$ cat src/rtl/drive_ramp_ctrl.sv
// drive_ramp_ctrl: CH-channel PWM motor drive. Duty ramps toward a latched
// per-channel target by RAMP_STEP on each prescaler tick.
// Ports: CLK_50M/Reset (async, active-low), cmd/cmd_valid/tgt_bus (mode and
// target latch), pwm_out, duty_bus (current duty), busy, state_o.
// Optional: define DRIVE_RAMP_WATCHDOG_EN to add a command watchdog
// (WDT_TICKS ticks without cmd_valid forces STOP) and the wdt_trip output.
module drive_ramp_ctrl #(
  parameter int CH        = 2,
  parameter int PWM_BITS  = 10,
  parameter int TICK_DIV  = 50000,
  parameter int RAMP_STEP = 8,
  parameter int WDT_TICKS = 500
) (
  input  logic                   CLK_50M,
  input  logic                   Reset,
  input  logic [1:0]             cmd,
  input  logic                   cmd_valid,
  input  logic [CH*PWM_BITS-1:0] tgt_bus,
  output logic [CH-1:0]          pwm_out,
  output logic [CH*PWM_BITS-1:0] duty_bus,
  output logic                   busy,
  output logic [1:0]             state_o
`ifdef DRIVE_RAMP_WATCHDOG_EN
  ,
  output logic                   wdt_trip
`endif
);

  localparam int PW = PWM_BITS;
  localparam int TW = (TICK_DIV > 1) ? $clog2(TICK_DIV) : 1;

  localparam logic [1:0] M_STOP  = 2'b00;
  localparam logic [1:0] M_RUN   = 2'b01;
  localparam logic [1:0] M_BRAKE = 2'b10;
  localparam logic [1:0] M_HOLD  = 2'b11;

  localparam logic [1:0] S_IDLE   = 2'b00;
  localparam logic [1:0] S_RAMP   = 2'b01;
  localparam logic [1:0] S_AT     = 2'b10;
  localparam logic [1:0] S_FROZEN = 2'b11;

  localparam logic [PW:0]   STEP    = (PW+1)'(RAMP_STEP);
  localparam logic [PW-1:0] PC_LAST = PW'((1 << PW) - 2);
  localparam logic [TW-1:0] PRE_END = TW'(TICK_DIV - 1);

  logic [TW-1:0] pre_q, pre_d;
  logic          tick;
  logic [PW-1:0] pc_q, pc_d;
  logic [1:0]    mode_q, mode_d;
  logic [1:0]    state_q, state_d;
  logic [PW-1:0] tgt_q [CH];
  logic [PW-1:0] tgt_d [CH];
  logic [PW-1:0] cur_q [CH];
  logic [PW-1:0] cur_d [CH];
  logic [PW-1:0] sh_q  [CH];
  logic [PW-1:0] sh_d  [CH];
  logic [CH-1:0] pwm_q, pwm_d;
  logic          brake;
  logic          all_zero;
  logic          any_diff;
  logic [PW:0]   c1, e1, up;
  logic [PW-1:0] e_n, cmpv;

  assign tick = (pre_q == PRE_END);

  always_comb begin
    pre_d = tick ? '0 : pre_q + TW'(1);
    pc_d  = (pc_q == PC_LAST) ? '0 : pc_q + PW'(1);
  end

`ifdef DRIVE_RAMP_WATCHDOG_EN
  localparam int WW = $clog2(WDT_TICKS + 1);
  localparam logic [WW-1:0] WDT_MAX = WW'(WDT_TICKS);
  logic [WW-1:0] wdt_q, wdt_d;
  assign wdt_trip = (wdt_q == WDT_MAX);
`else
  logic unused_wdt;
  assign unused_wdt = ^WDT_TICKS;
`endif

  // Command latch. BRAKE is stored as STOP: its only extra effect is
  // the one-cycle zeroing of every channel.
  always_comb begin
    mode_d = mode_q;
    brake  = 1'b0;
    for (int i = 0; i < CH; i++) tgt_d[i] = tgt_q[i];
    if (cmd_valid) begin
      brake  = (cmd == M_BRAKE);
      mode_d = brake ? M_STOP : cmd;
      if (cmd == M_RUN)
        for (int i = 0; i < CH; i++)
          tgt_d[i] = tgt_bus[i*PW +: PW];
    end
`ifdef DRIVE_RAMP_WATCHDOG_EN
    wdt_d = wdt_q;
    if (cmd_valid)
      wdt_d = '0;
    else if (tick && wdt_q != WDT_MAX)
      wdt_d = wdt_q + WW'(1);
    // Expiry keeps forcing STOP (also over HOLD) until a new command.
    if (!cmd_valid && wdt_d == WDT_MAX)
      mode_d = M_STOP;
`endif
  end

  // Ramp step uses the current (old) mode/target; FSM summary uses the
  // next-cycle values.
  always_comb begin
    all_zero = 1'b1;
    any_diff = 1'b0;
    c1  = '0;
    e1  = '0;
    up  = '0;
    e_n = '0;
    for (int i = 0; i < CH; i++) begin
      c1 = {1'b0, cur_q[i]};
      e1 = (mode_q == M_RUN) ? {1'b0, tgt_q[i]} : '0;
      up = c1 + STEP;
      cur_d[i] = cur_q[i];
      if (tick && (mode_q == M_RUN || mode_q == M_STOP)) begin
        if (c1 < e1)
          cur_d[i] = (up >= e1) ? e1[PW-1:0] : up[PW-1:0];
        else if (c1 > e1)
          cur_d[i] = (c1 <= e1 + STEP) ? e1[PW-1:0]
                                       : c1[PW-1:0] - STEP[PW-1:0];
      end
      if (brake) cur_d[i] = '0;
      e_n = (mode_d == M_RUN) ? tgt_d[i] : '0;
      if (cur_d[i] != '0 || e_n != '0) all_zero = 1'b0;
      if (cur_d[i] != e_n) any_diff = 1'b1;
    end
  end

  always_comb begin
    if (mode_d == M_HOLD)
      state_d = S_FROZEN;
    else if (all_zero)
      state_d = S_IDLE;
    else if (any_diff)
      state_d = S_RAMP;
    else
      state_d = S_AT;
  end

  // At counter 0 the compare uses the freshly loaded duty so each
  // period is aligned to the counter wrap.
  always_comb begin
    cmpv = '0;
    for (int i = 0; i < CH; i++) begin
      cmpv     = (pc_q == '0) ? cur_q[i] : sh_q[i];
      sh_d[i]  = cmpv;
      pwm_d[i] = (pc_q < cmpv);
    end
  end

  always_ff @(posedge CLK_50M or negedge Reset) begin
    if (!Reset) begin
      pre_q   <= '0;
      pc_q    <= '0;
      mode_q  <= M_STOP;
      state_q <= S_IDLE;
      pwm_q   <= '0;
      for (int i = 0; i < CH; i++) begin
        tgt_q[i] <= '0;
        cur_q[i] <= '0;
        sh_q[i]  <= '0;
      end
`ifdef DRIVE_RAMP_WATCHDOG_EN
      wdt_q <= '0;
`endif
    end else begin
      pre_q   <= pre_d;
      pc_q    <= pc_d;
      mode_q  <= mode_d;
      state_q <= state_d;
      pwm_q   <= pwm_d;
      for (int i = 0; i < CH; i++) begin
        tgt_q[i] <= tgt_d[i];
        cur_q[i] <= cur_d[i];
        sh_q[i]  <= sh_d[i];
      end
`ifdef DRIVE_RAMP_WATCHDOG_EN
      wdt_q <= wdt_d;
`endif
    end
  end

  always_comb begin
    for (int i = 0; i < CH; i++)
      duty_bus[i*PW +: PW] = cur_q[i];
  end

  assign pwm_out = pwm_q;
  assign busy    = (state_q == S_RAMP);
  assign state_o = state_q;

endmodule

$ cat config.mk
export PLATFORM = ihp-sg13g2
export DESIGN_NAME = drive_ramp_ctrl
export DESIGN_NICKNAME = d
export VERILOG_FILES = /design/src/rtl/drive_ramp_ctrl.sv
export SDC_FILE = /design/constraint.sdc
export NUM_CORES = 1
export LEC_CHECK = 0
export ABC_AREA = 1
export BUFFER_PORTS_ARGS = -buffer_cell sg13g2_buf_2
export CAP_MARGIN = 10
export CORE_AREA = 24 24 185 204
export DETAILED_ROUTE_END_ITERATION = 10
export DIE_AREA = 0 0 209 228
export GPL_TIMING_DRIVEN = 0
export PLACE_DENSITY = 0.68
export SYNTH_ARGS = -nofsm -noshare
export SYNTH_HDL_FRONTEND = slang
export SYNTH_SLANG_ARGS = --single-unit
$ cat constraint.sdc
create_clock -name CLK_50M -period 6.07 [get_ports CLK_50M]
set_input_delay 0.9105 -clock CLK_50M [delete_from_list [all_inputs] [get_ports CLK_50M]]
set_output_delay 0.9105 -clock CLK_50M [all_outputs]
set_load 0.02 [all_outputs]
# --- After elaboration in Yosys (flattened, before gate mapping) ---
# Index checks and enable logic that the tools add are counted.
# Widths: inputs -> output; s select.
totals:
  ff_bits: 92
  output_inout_bits: 25
  input_bits: 25
  word_cells: 81
classes:
  add_sub_neg: 8
  order_cmp: 10
  n_eq_ne: 10
  mux: 32
  n_reduce_logical: 10
op_table:
  columns: ["operator", "n"]
  rows:
  - ["$mux 10", 19]
  - ["$add 10x4->11 const B", 4]
  - ["$lt 10x10->1", 4]
  - ["$mux 20", 2]
  - ["$reduce_bool 10->1", 4]
  - ["$ge 11x10->1", 2]
  - ["$le 10x11->1", 2]
  - ["$gt 10x10->1", 2]
  - ["$ne 10x10->1", 2]
  - ["$sub 10x4->10 const B", 2]
  - ["$add 16x1->16 const B", 1]
  - ["$eq 16x16->1 const B", 1]
  - ["$mux 16", 1]
  - ["$add 10x1->10 const B", 1]
  - ["$eq 10x10->1 const B", 1]
  - ["$logic_not 10->1", 1]
  - ["$mux 2", 5]
  - ["$eq 2x1->1 const B", 4]
  - ["$mux 1", 5]
  - ["$eq 2x2->1 const B", 2]
  - ["$logic_or 1x1->1", 3]
  - ["$logic_not 2->1", 1]
  - ["$logic_and 1x1->1", 1]

# --- Logic depth before layout (Yosys ltp) ---
# Gate-level depths: netlist (run 1).
logic_depth:
  word_depth: 15
  depth_mapped: 31
  ltp_nobuf: 30

# --- Worst setup path after synthesis (run 1) ---
# OpenSTA, ideal clock, no wires.
synth_path:
  path_type: "input port to flip-flop"
  from: "in cmd[0]"
  to: "reg state_q[1] (netlist: state_o[1])"
  path_stages: 17
  setup_slack_ns: 3.596
  setup_ns: 0.119
  path_buffers: 3
  required_ns: 5.951
  t_arrival_ns: 2.355
  path_cell_list: "nand2_1 > inv_1 > nand2_1 > buf_1 > buf_1 > buf_1 > mux2_1 > o21ai_1 > nand3_1 > nor4_1 > nand3_1 > nor2_1 > nand2_1 > nor2_2 > nand2_2 > nand3_1 > nand2_1"
synth_rtl:
  columns: ["element", "line_no", "source"]
  rows:
  - ["from (decl)", "16", "input logic [1:0] cmd,"]
  - ["to (signal assigned)", "175", "state_q <= state_d;"]
  - ["to (decl)", "50", "logic [1:0] state_q, state_d;"]

# --- Worst setup path after layout (run 1) ---
layout_path:
  from: "reg mode_q[0]"
  to: "reg state_q[1] (netlist: state_o[1])"
layout_between:
  elab_chain_len: 15
  word_cells_on_any_way: 48
  classes_between: "add/sub (2); order compare (8); eq/ne (5); mux (24); reduce/logical (9)"
layout_lines:
  columns: ["element", "line_no", "source"]
  rows:
  - ["from (decl)", "49", "logic [1:0] mode_q, mode_d;"]
  - ["from (signal assigned)", "174", "mode_q <= mode_d;"]
  - ["$eq 2x1->1", "117, 120", null]
  - ["$mux 10", "117", "e1 = (mode_q == M_RUN) ? {1'b0, tgt_q[i]} : '0;"]
  - ["$add 10x4->11", "124", "cur_d[i] = (c1 <= e1 + STEP) ? e1[PW-1:0]"]
  - ["$le 10x11->1", "124", null]
  - ["$mux 10", "124", null]
  - ["$mux 10", "123", "else if (c1 > e1)"]
  - ["$mux 10", "121", "if (c1 < e1)"]
  - ["$mux 10", "120", "if (tick && (mode_q == M_RUN || mode_q == M_STOP)) begin"]
  - ["$mux 10", "127", "if (brake) cur_d[i] = '0;"]
  - ["$ne 10x10->1 or $reduce_bool 10->1 (tied branches)", "130, 129", null]
  - ["$mux 1 or $logic_or 1x1->1 (tied branches)", "130, 129", null]
  - ["$mux 1 (on tied branches)", "130, 129", null]
  - ["$mux 2 or $mux 1 (tied branches)", "139, 129", null]
  - ["$mux 2", "137", "else if (all_zero)"]
  - ["$mux 2 (*)", "135", "if (mode_d == M_HOLD)"]
  - ["via state_d[1]", "50", null]
# Mark *: on every way through the listed nets, which the timed path passes. The rest lies on a longest branch.

==> results of run 1 <==
-- worst max path at each step --
stage,start,endpoint,depth (start not counted)
2_1_floorplan,cmd[0],state_o[1],17
3_3_place_gp,cmd_valid,state_o[1],18
3_5_place_dp,cmd_valid,state_o[1],20
4_1_cts,mode_q[0],state_o[1],29
5_1_grt,mode_q[0],state_o[1],29
6_report,mode_q[0],state_o[1],28
-- through the flow --
stage / instances / util / total power [W]
after global placement: 1092 / 0.4644 / 0.001071
after CTS: 1150 / 0.5016 / 0.001666
after floorplan: 1043 / - / 0.001010
after global routing: 1150 / 0.5016 / 0.001719
final: 1150 / 0.5016 / 0.001662
after detailed placement: 1129 / 0.4740 / 0.001077
-- power groups by stage --
stage | clock network (W) | logic (W) | registers, W
after floorplan | 0 | 0.000158 | 0.000852
after global routing | 0.000618 | 0.000253 | 0.000848
after detailed placement | 0 | 0.000224 | 0.000853
final | 0.000587 | 0.000228 | 0.000847
after CTS | 0.000595 | 0.000225 | 0.000846
after global placement | 0 | 0.000217 | 0.000854
-- metal layers --
metal	track usage	vias to the layer above	share of wire
Metal1	-	3579	-
Metal2	0.2080	3148	0.51
Metal3	0.1276	221	0.45
Metal4	0.0004612	5	0.047
Metal5	0	-	0.00035
-- cell type report --
cell class | instances | area share
buffer | 33 | 0.02394
inverter | 167 | 0.06624
multi-input combinational | 751 | 0.4826
clock inverter | 4 | 0.001553
clock buffer | 17 | 0.05344
sequential | 92 | 0.3214
timing repair buffer | 86 | 0.05085
-- sequential cells by signal, summed over array words and instances, names as in the netlist --
register and count:
pre_q 16, state_o 2, pwm_out 2, sh_q 20, pc_q 10, tgt_q 20
duty_bus 20, mode_q 2
-- critical path: cells and delay by family (launching register included) --
kind,cells,cell delay [ns]
XOR/XNOR,2,0.36
buffers and inverters,5,0.58
AND/OR/NAND/NOR,21,1.82
flip-flops,1,0.24
-- placed cells by master, fill, tap and decap left out --
master    instances
a22oi_1          24
inv_4             2
nand2_2          39
or3_1             1
xnor2_1          32
a221oi_1          4
nor4_2            1
a21o_1            6
nand2b_2          3
nand2b_1          6
nor2b_1          20
nor2b_2           2
nor3_2            4
a21oi_1          68
nand4_1          12
buf_16           16
o21ai_1          45
nor3_1           29
nor4_1            8
nor2_1          131
buf_2            54
buf_1            58
inv_1           164
buf_4             3
mux2_1            6
nor2_2           26
buf_8             5
dfrbpq_1         92
nand3_1          54
nand2_1         216
and2_1            5
xor2_1            7
nand3b_1          2
inv_2             5
-- kinds of logic after synthesis --
| logic type | after synthesis |
|---|---|
| multiplexers | 6 |
| flip-flops | 92 |
| XOR/XNOR | 39 |
| AND/OR/NAND/NOR | 559 |
| buffers and inverters | 200 |
| AO/OA/AOI/OAI | 147 |
==> impl_metrics.tcl, run 1 <==
set metrics [dict create \
    status "finished, violations left" \
    violations "fanout limit" \
    p_per_area_mw_per_mm2 118.5 \
    synth.avg_cell_area_um2 12.02 \
    cts.htree.levels 4 \
    min_from "pre_q[0]" \
    finalCritPeriodShare 0.5181 \
    area_growth_pct 11.84 \
    p_int_w 0.001312 \
    p_switching_w 0.0003485 \
    synth_seq_cells 92 \
    holdPathEnd "pre_q[0]" \
    synth_area_mm2 0.01254 \
    syn_nets 1068 \
    power.leakage_nw 916.8 \
    arrival_ns 3.33 \
    relSlewSlack 0.8163 \
    synth-main-ff-cell "dfrbpq_1" \
    r2r-end "state_o[1]" \
    p_comb_frac 0.137 \
    maxSlewViolCount 0 \
    max-cap-violations 0 \
    cts_root_buf "buf_8" \
    grt_pass1_wl_um 45160 \
    finalSetupViolations 0 \
    synth-simple-area-share 0.3726 \
    slowest_delay_ns 0.24 \
    rows 46 \
    vias 6953 \
    grt_use_total 0.08168 \
    clk_pin_slew_ns 0.03 \
    stdcell_area_mm2 0.01402 \
    reg2reg_slack_ns 2.92 \
    first_pass_iters 4 \
    synth.top_cell.area_share 0.3595 \
    io-pin-count 50 \
    critPathKind "flop to flop" \
    yosysUniqueCellTypes 33 \
    synthMuxAreaShare 0.008682 \
    cts_made_buffers 17 \
    synth_area_leaders "dfrbpq_1 36%, nand2_1 13%, nor2_1 7.6%" \
    dpl-instance-area_mm2 0.01325 \
    avgRoutedWirePerCell_um 25.11 \
    start_util 0.4485 \
    crit_slowest_cell "dfrbpq_1" \
    gp_congestion 0.4864 \
    die_area_mm2 0.04765 \
    route.detailed.drc 0 \
    wirelength_um 28880 \
    hold_viol 0 \
    swShare 0.2097 \
    yosys_warnings 1 \
    portBuffers 49 \
    fin_ws_ns 2.925 \
    cts_hold_buffers 0 \
    worstHoldPathType "flop to flop" \
    cts_tree "built" \
    clock_power_share 0.353 \
    hold_path_depth 1 \
    fmax_mhz 318.0 \
    grt-ovfl-total 0 \
    skew_ns 0.008967 \
    diodes 0 \
    core_mm2 0.02796 \
    yosys.area.top_type "dfrbpq_1" \
    start_kind "flop" \
    yosysSeqAreaShare 0.3595 \
    finalNetCount 1173 \
    end_kind "flop" \
    crit_fanout 8 \
    rsz0062_at_grt "false" \
    grt_pass1_vias 6851 \
    synth_xor_area_frac 0.04515 \
    clock-sinks 92 \
    die_x_um 209 \
    ir_drop_mv 11.95 \
    cts_buffer_depth 2 \
    synth_comb_area_leader "simple AND/OR/NAND/NOR gates" \
    drive_above_1_share 0.1391 \
    fin_setup_tns_ns 0 \
    syn_inst 1043 \
    rr_worst_depth 28 \
    crit_top_cell "nand2_1" \
    multi_input_area_mm2 0.006768 \
    ant_nets 0 \
    holdWs_ns 0.2661 \
    fin_crit_ns 3.145 \
    wl_metal3_um 12890 \
    dp_hpwl_um 23420 \
    tightest_slew_ns 0.4605 \
    die_y_um 228 \
    fill_cells 1776 \
    cts_setup_buffers 0 \
    worstReg2RegStart "mode_q[0]" \
    required_ns 6.26 \
    power_frac_seq 0.509 \
    regArea_mm2 0.004507 \
    insertion_delay_ns 0.30 \
    cts_resized 0 \
    synthTopCellsByCount "216 x nand2_1, 160 x inv_1, 131 x nor2_1, 92 x dfrbpq_1, 68 x a21oi_1" \
    dp_worst_setup_slack_ns 2.806 \
    synth-compound-area-share 0.1132 \
    avgViaCountPerCell 6.046 \
    nWellTaps 0 \
    drv_fanout 1 \
    drt-metal2-wl_um 14610 \
    antenna_found_initial 0 \
    grt_start_max_net_pins 17 \
    wl_metal4_um 1363 \
    yosysMostFrequentCell "nand2_1" \
    first_iter_violations 422 \
]
(Power assumes the default switching activity.)
==> inputs of run 2 (changes only) <==
==> constraint.sdc (replaced) <==
create_clock -name CLK_50M -period 3.1 [get_ports CLK_50M]
set_input_delay 0.465 -clock CLK_50M [delete_from_list [all_inputs] [get_ports CLK_50M]]
set_output_delay 0.465 -clock CLK_50M [all_outputs]
set_load 0.02 [all_outputs]
==> impl_metrics.tcl, run 2 (synthesis results as in run 1) <==
set metrics [dict create \
    power.leakage_nw 909.7 \
    core_mm2 0.02796 \
    fmax_mhz 350.4 \
    clk_pin_slew_ns 0.03 \
    stdcell_area_mm2 0.01418 \
    grt-ovfl-total 0 \
    start_kind "flop" \
    arrival_ns 3.04 \
    nWellTaps 0 \
    maxSlewViolCount 0 \
    critPathKind "flop to flop" \
    fin_ws_ns 0.2465 \
    wirelength_um 29080 \
    finalSetupViolations 0 \
    dp_worst_setup_slack_ns 0.06899 \
    fin_crit_ns 2.854 \
    max-cap-violations 0 \
    gp_congestion 0.4864 \
    crit_slowest_cell "dfrbpq_1" \
    end_kind "flop" \
    cts_tree "built" \
    dp_hpwl_um 23420 \
    vias 7041 \
    grt_use_total 0.08168 \
    insertion_delay_ns 0.30 \
    grt_start_max_net_pins 17 \
    diodes 0 \
    avgViaCountPerCell 6.054 \
    die_y_um 228 \
    final_common_cell "nand2_1" \
    drive_above_1_share 0.1470 \
    wl_metal3_um 12940 \
    grt_pass1_wl_um 45160 \
    avgRoutedWirePerCell_um 25.00 \
    cts_hold_buffers 0 \
    die_x_um 209 \
    tightest_slew_ns 0.4383 \
    antenna_found_initial 0 \
    status "finished, violations left" \
    route.detailed.drc 0 \
    crit_top_cell "nand2_2" \
    crit_fanout 8 \
    wl_metal4_um 1345 \
    worstHoldPathType "flop to flop" \
    cts_root_buf "buf_8" \
    area_growth_pct 13.05 \
    skew_ns 0.007895 \
    final_cell_mix "214 x nand2_1, 164 x inv_1, 131 x nor2_1" \
    portBuffers 49 \
    required_ns 3.28 \
    first_pass_iters 5 \
    drv_fanout 1 \
    finalNetCount 1186 \
    cts_buffer_depth 2 \
    slowest_delay_ns 0.22 \
    relSlewSlack 0.8252 \
    reg2reg_slack_ns 0.25 \
    rows 46 \
    dpl-instance-area_mm2 0.01325 \
    p_per_area_mw_per_mm2 231.0 \
    finalCritPeriodShare 0.9205 \
    violations "fanout limit" \
    clock-sinks 92 \
    cts.htree.levels 4 \
    grt_pass1_vias 6851 \
    first_iter_violations 466 \
    ir_drop_mv 23.36 \
    ant_nets 0 \
    io-pin-count 50 \
    start_util 0.4485 \
    drt-metal2-wl_um 14790 \
    die_area_mm2 0.04765 \
    hold_viol 0 \
    cts_made_buffers 17 \
]
[run 2: power breakdown]
group          internal [W]  total [W]  switching (W)
sequential          0.00164    0.00166      0.0000168
clock              0.000776    0.00115       0.000372
combinational      0.000168   0.000469       0.000300
[run 2: layout make-up]
cell class                      instances  area (um2)
Clock buffer                           17       749.3
Inverter                              167       929.0
Clock inverter                          4       21.77
Multi-Input combinational cell        751        6780
Timing Repair Buffer                   99       852.8
Buffer                                 33       335.7
Fill cell                            1766       13780
Sequential cell                        92        4507
[run 2: per-stage QoR]
stage / hold slack, ns / util / power, W / TNS [ns] / cells
after global placement: 0.2592 / 0.4644 / 0.002097 / 0 / 1092
final: 0.2661 / 0.5070 / 0.003275 / 0 / 1163
after global routing: 0.2795 / 0.5070 / 0.003387 / -0.007504 / 1163
after floorplan: 0.2478 / - / 0.001977 / 0 / 1043
after detailed placement: 0.2635 / 0.4740 / 0.002109 / 0 / 1129
after CTS: 0.2719 / 0.5016 / 0.003262 / 0 / 1150
[run 2: timing repair]
action                     CTS  global route
setup endpoints to repair    0             2
setup buffers                0            13
gates resized for setup      0             8
[run 2: per-layer routing]
| metal | global-route usage | part of all wire | up-vias |
|---|---|---|---|
| Metal1 | - | - | 3605 |
| Metal2 | 0.2080 | 0.51 | 3214 |
| Metal3 | 0.1276 | 0.45 | 222 |
| Metal4 | 0.0004612 | 0.046 | 0 |
| Metal5 | 0 | 0 | - |
[run 2: critical path: cells and delay by family, from the launching register on]
kind | cells | cell delay, ns
compound gates | 1 | 0.13
flops | 1 | 0.22
simple gates | 25 | 1.84
buf+inv | 5 | 0.52
[run 2: path summary, 6_finish.rpt]
path / end / cells after the start / start
worst max-delay path: state_o[1] / 31 / mode_q[1]
worst min-delay path: pre_q[0] / 1 / pre_q[0]
worst max register to register: state_o[1] / 31 / mode_q[1]
worst min register to register: pre_q[0] / 1 / pre_q[0]
max in group asynchronous: tgt_q[12] / 5 / Reset
min in group asynchronous: sh_q[14] / 3 / Reset
==> inputs of run 3 (changes only) <==
--- a/config.mk
+++ b/config.mk
@@ -9,6 +9,7 @@
 export BUFFER_PORTS_ARGS = -buffer_cell sg13g2_buf_2
 export CAP_MARGIN = 10
 export CORE_AREA = 24 24 185 204
+export CTS_BUF_LIST = sg13g2_buf_16
 export DETAILED_ROUTE_END_ITERATION = 10
 export DIE_AREA = 0 0 209 228
 export GPL_TIMING_DRIVEN = 0
==> impl_metrics.tcl, run 3 (synthesis results as in run 1) <==
set metrics [dict create \
    status "finished, violations left" \
    violations "fanout limit" \
    grt-ovfl-total 0 \
    power.leakage_nw 909.2 \
    p_switching_w 0.0006862 \
    worstHoldPathType "flop to flop" \
    cts_made_buffers 17 \
    required_ns 3.20 \
    drv_fanout 1 \
    area_growth_pct 13.23 \
    ir_drop_mv 20.14 \
    clock_power_share 0.354 \
    skew_ns 0.01002 \
    vias 7037 \
    drive_above_1_share 0.1470 \
    avgRoutedWirePerCell_um 25.03 \
    final_common_cell "nand2_1" \
    critPathKind "flop to flop" \
    die_area_mm2 0.04765 \
    crit_start "mode_q[1]" \
    power_frac_seq 0.504 \
    worstReg2RegStart "mode_q[1]" \
    clk_pin_slew_ns 0.02 \
    relSlewSlack 0.8294 \
    fin_setup_tns_ns 0 \
    final_cell_mix "214 x nand2_1, 164 x inv_1, 131 x nor2_1" \
    rr_worst_depth 31 \
    start_util 0.4485 \
    cts.htree.levels 4 \
    maxSlewViolCount 0 \
    grt_use_total 0.08192 \
    hold_viol 0 \
    grt_pass1_wl_um 45220 \
    cp-endpoint "state_o[1]" \
    cts_buffer_depth 2 \
    ant_nets 0 \
    cts_tree "built" \
    die_y_um 228 \
    swShare 0.2084 \
    finalNetCount 1186 \
    cts_root_buf "buf_16" \
    max-cap-violations 0 \
    rows 46 \
    slowest_delay_ns 0.22 \
    core_mm2 0.02796 \
    wirelength_um 29110 \
    p_comb_frac 0.142 \
    crit_slowest_cell "dfrbpq_1" \
    p_int_w 0.002605 \
    clock-sinks 92 \
    avgViaCountPerCell 6.051 \
    reg2reg_slack_ns 0.27 \
    first_pass_iters 4 \
    io-pin-count 50 \
    start_kind "flop" \
    end_kind "flop" \
    power_w 0.003292 \
    hold_path_depth 1 \
    antenna_found_initial 0 \
    crit_fanout 8 \
    p_per_area_mw_per_mm2 231.9 \
    insertion_delay_ns 0.22 \
    fin_crit_ns 2.834 \
    first_iter_violations 417 \
    portBuffers 49 \
    fmax_mhz 352.8 \
    grt_pass1_vias 6844 \
    grt_start_max_net_pins 17 \
    arrival_ns 2.94 \
    cts_hold_buffers 0 \
    die_x_um 209 \
    dp_hpwl_um 23420 \
    gp_congestion 0.4864 \
    finalSetupViolations 0 \
    route.detailed.drc 0 \
    diodes 0 \
    finalCritPeriodShare 0.9143 \
    r2r-end "state_o[1]" \
    nWellTaps 0 \
    crit_top_cell "nand2_1" \
    tightest_slew_ns 0.4278 \
]
[run 3: cell type report]
cell class	instances	area [um2]
Sequential cell	92	4507
Clock buffer	17	771.1
Fill cell	1764	13760
Inverter	167	929.0
Timing Repair Buffer	99	852.8
Buffer	33	335.7
Multi-Input combinational cell	751	6780
Clock inverter	4	21.77
[run 3: through the flow]
step / cell area, um2 / cells / hold slack, ns / util / setup slack, ns
3_5_place_dp: 13250 / 1129 / 0.2635 / 0.4740 / 0.06899
5_1_grt: 14200 / 1163 / 0.2785 / 0.5078 / -0.006304
6_report: 14200 / 1163 / 0.2650 / 0.5078 / 0.2655
4_1_cts: 14050 / 1150 / 0.2709 / 0.5023 / 0.05558
2_1_floorplan: 12540 / 1043 / 0.2478 / - / 0.9954
3_3_place_gp: 12980 / 1092 / 0.2592 / 0.4644 / 0.4428
[run 3: routing by layer]
metal	wire, um	part of all wire	vias up	global-route usage
Metal5	0	0	-	0
Metal4	1425	0.049	0	0.0004612
Metal3	12900	0.44	217	0.1276
Metal2	14790	0.51	3211	0.2090
Metal1	-	-	3609	-
[run 3: power groups by stage]
stage	combinational (W)	sequential, W	clock (W)
2_1_floorplan	0.000308	0.00167	0
3_3_place_gp	0.000424	0.00167	0
3_5_place_dp	0.000438	0.00167	0
4_1_cts	0.000440	0.00166	0.00118
5_1_grt	0.000517	0.00166	0.00123
6_report	0.000467	0.00166	0.00117
[run 3: critical path: cells and delay by family (launching register included)]
| family | cells | cell delay [ns] |
|---|---|---|
| AO/OA/AOI/OAI | 1 | 0.12 |
| buffers and inverters | 5 | 0.53 |
| flip-flops | 1 | 0.22 |
| AND/OR/NAND/NOR | 25 | 1.86 |
[run 3: worst min-delay path by stage]
stage               startpoint  endpoint
detailed placement    pre_q[1]  pre_q[1]
floorplan             pre_q[0]  pre_q[0]
finish                pre_q[0]  pre_q[0]
global route          pre_q[0]  pre_q[0]
CTS                   pre_q[0]  pre_q[0]
global placement      pre_q[1]  pre_q[1]
[run 3: timing repair]
item / in CTS / in global routing
endpoints found under the hold margin: 0 / 0
endpoints found under the setup margin: 0 / 2
gates resized for setup: 0 / 8
setup buffers: 0 / 13
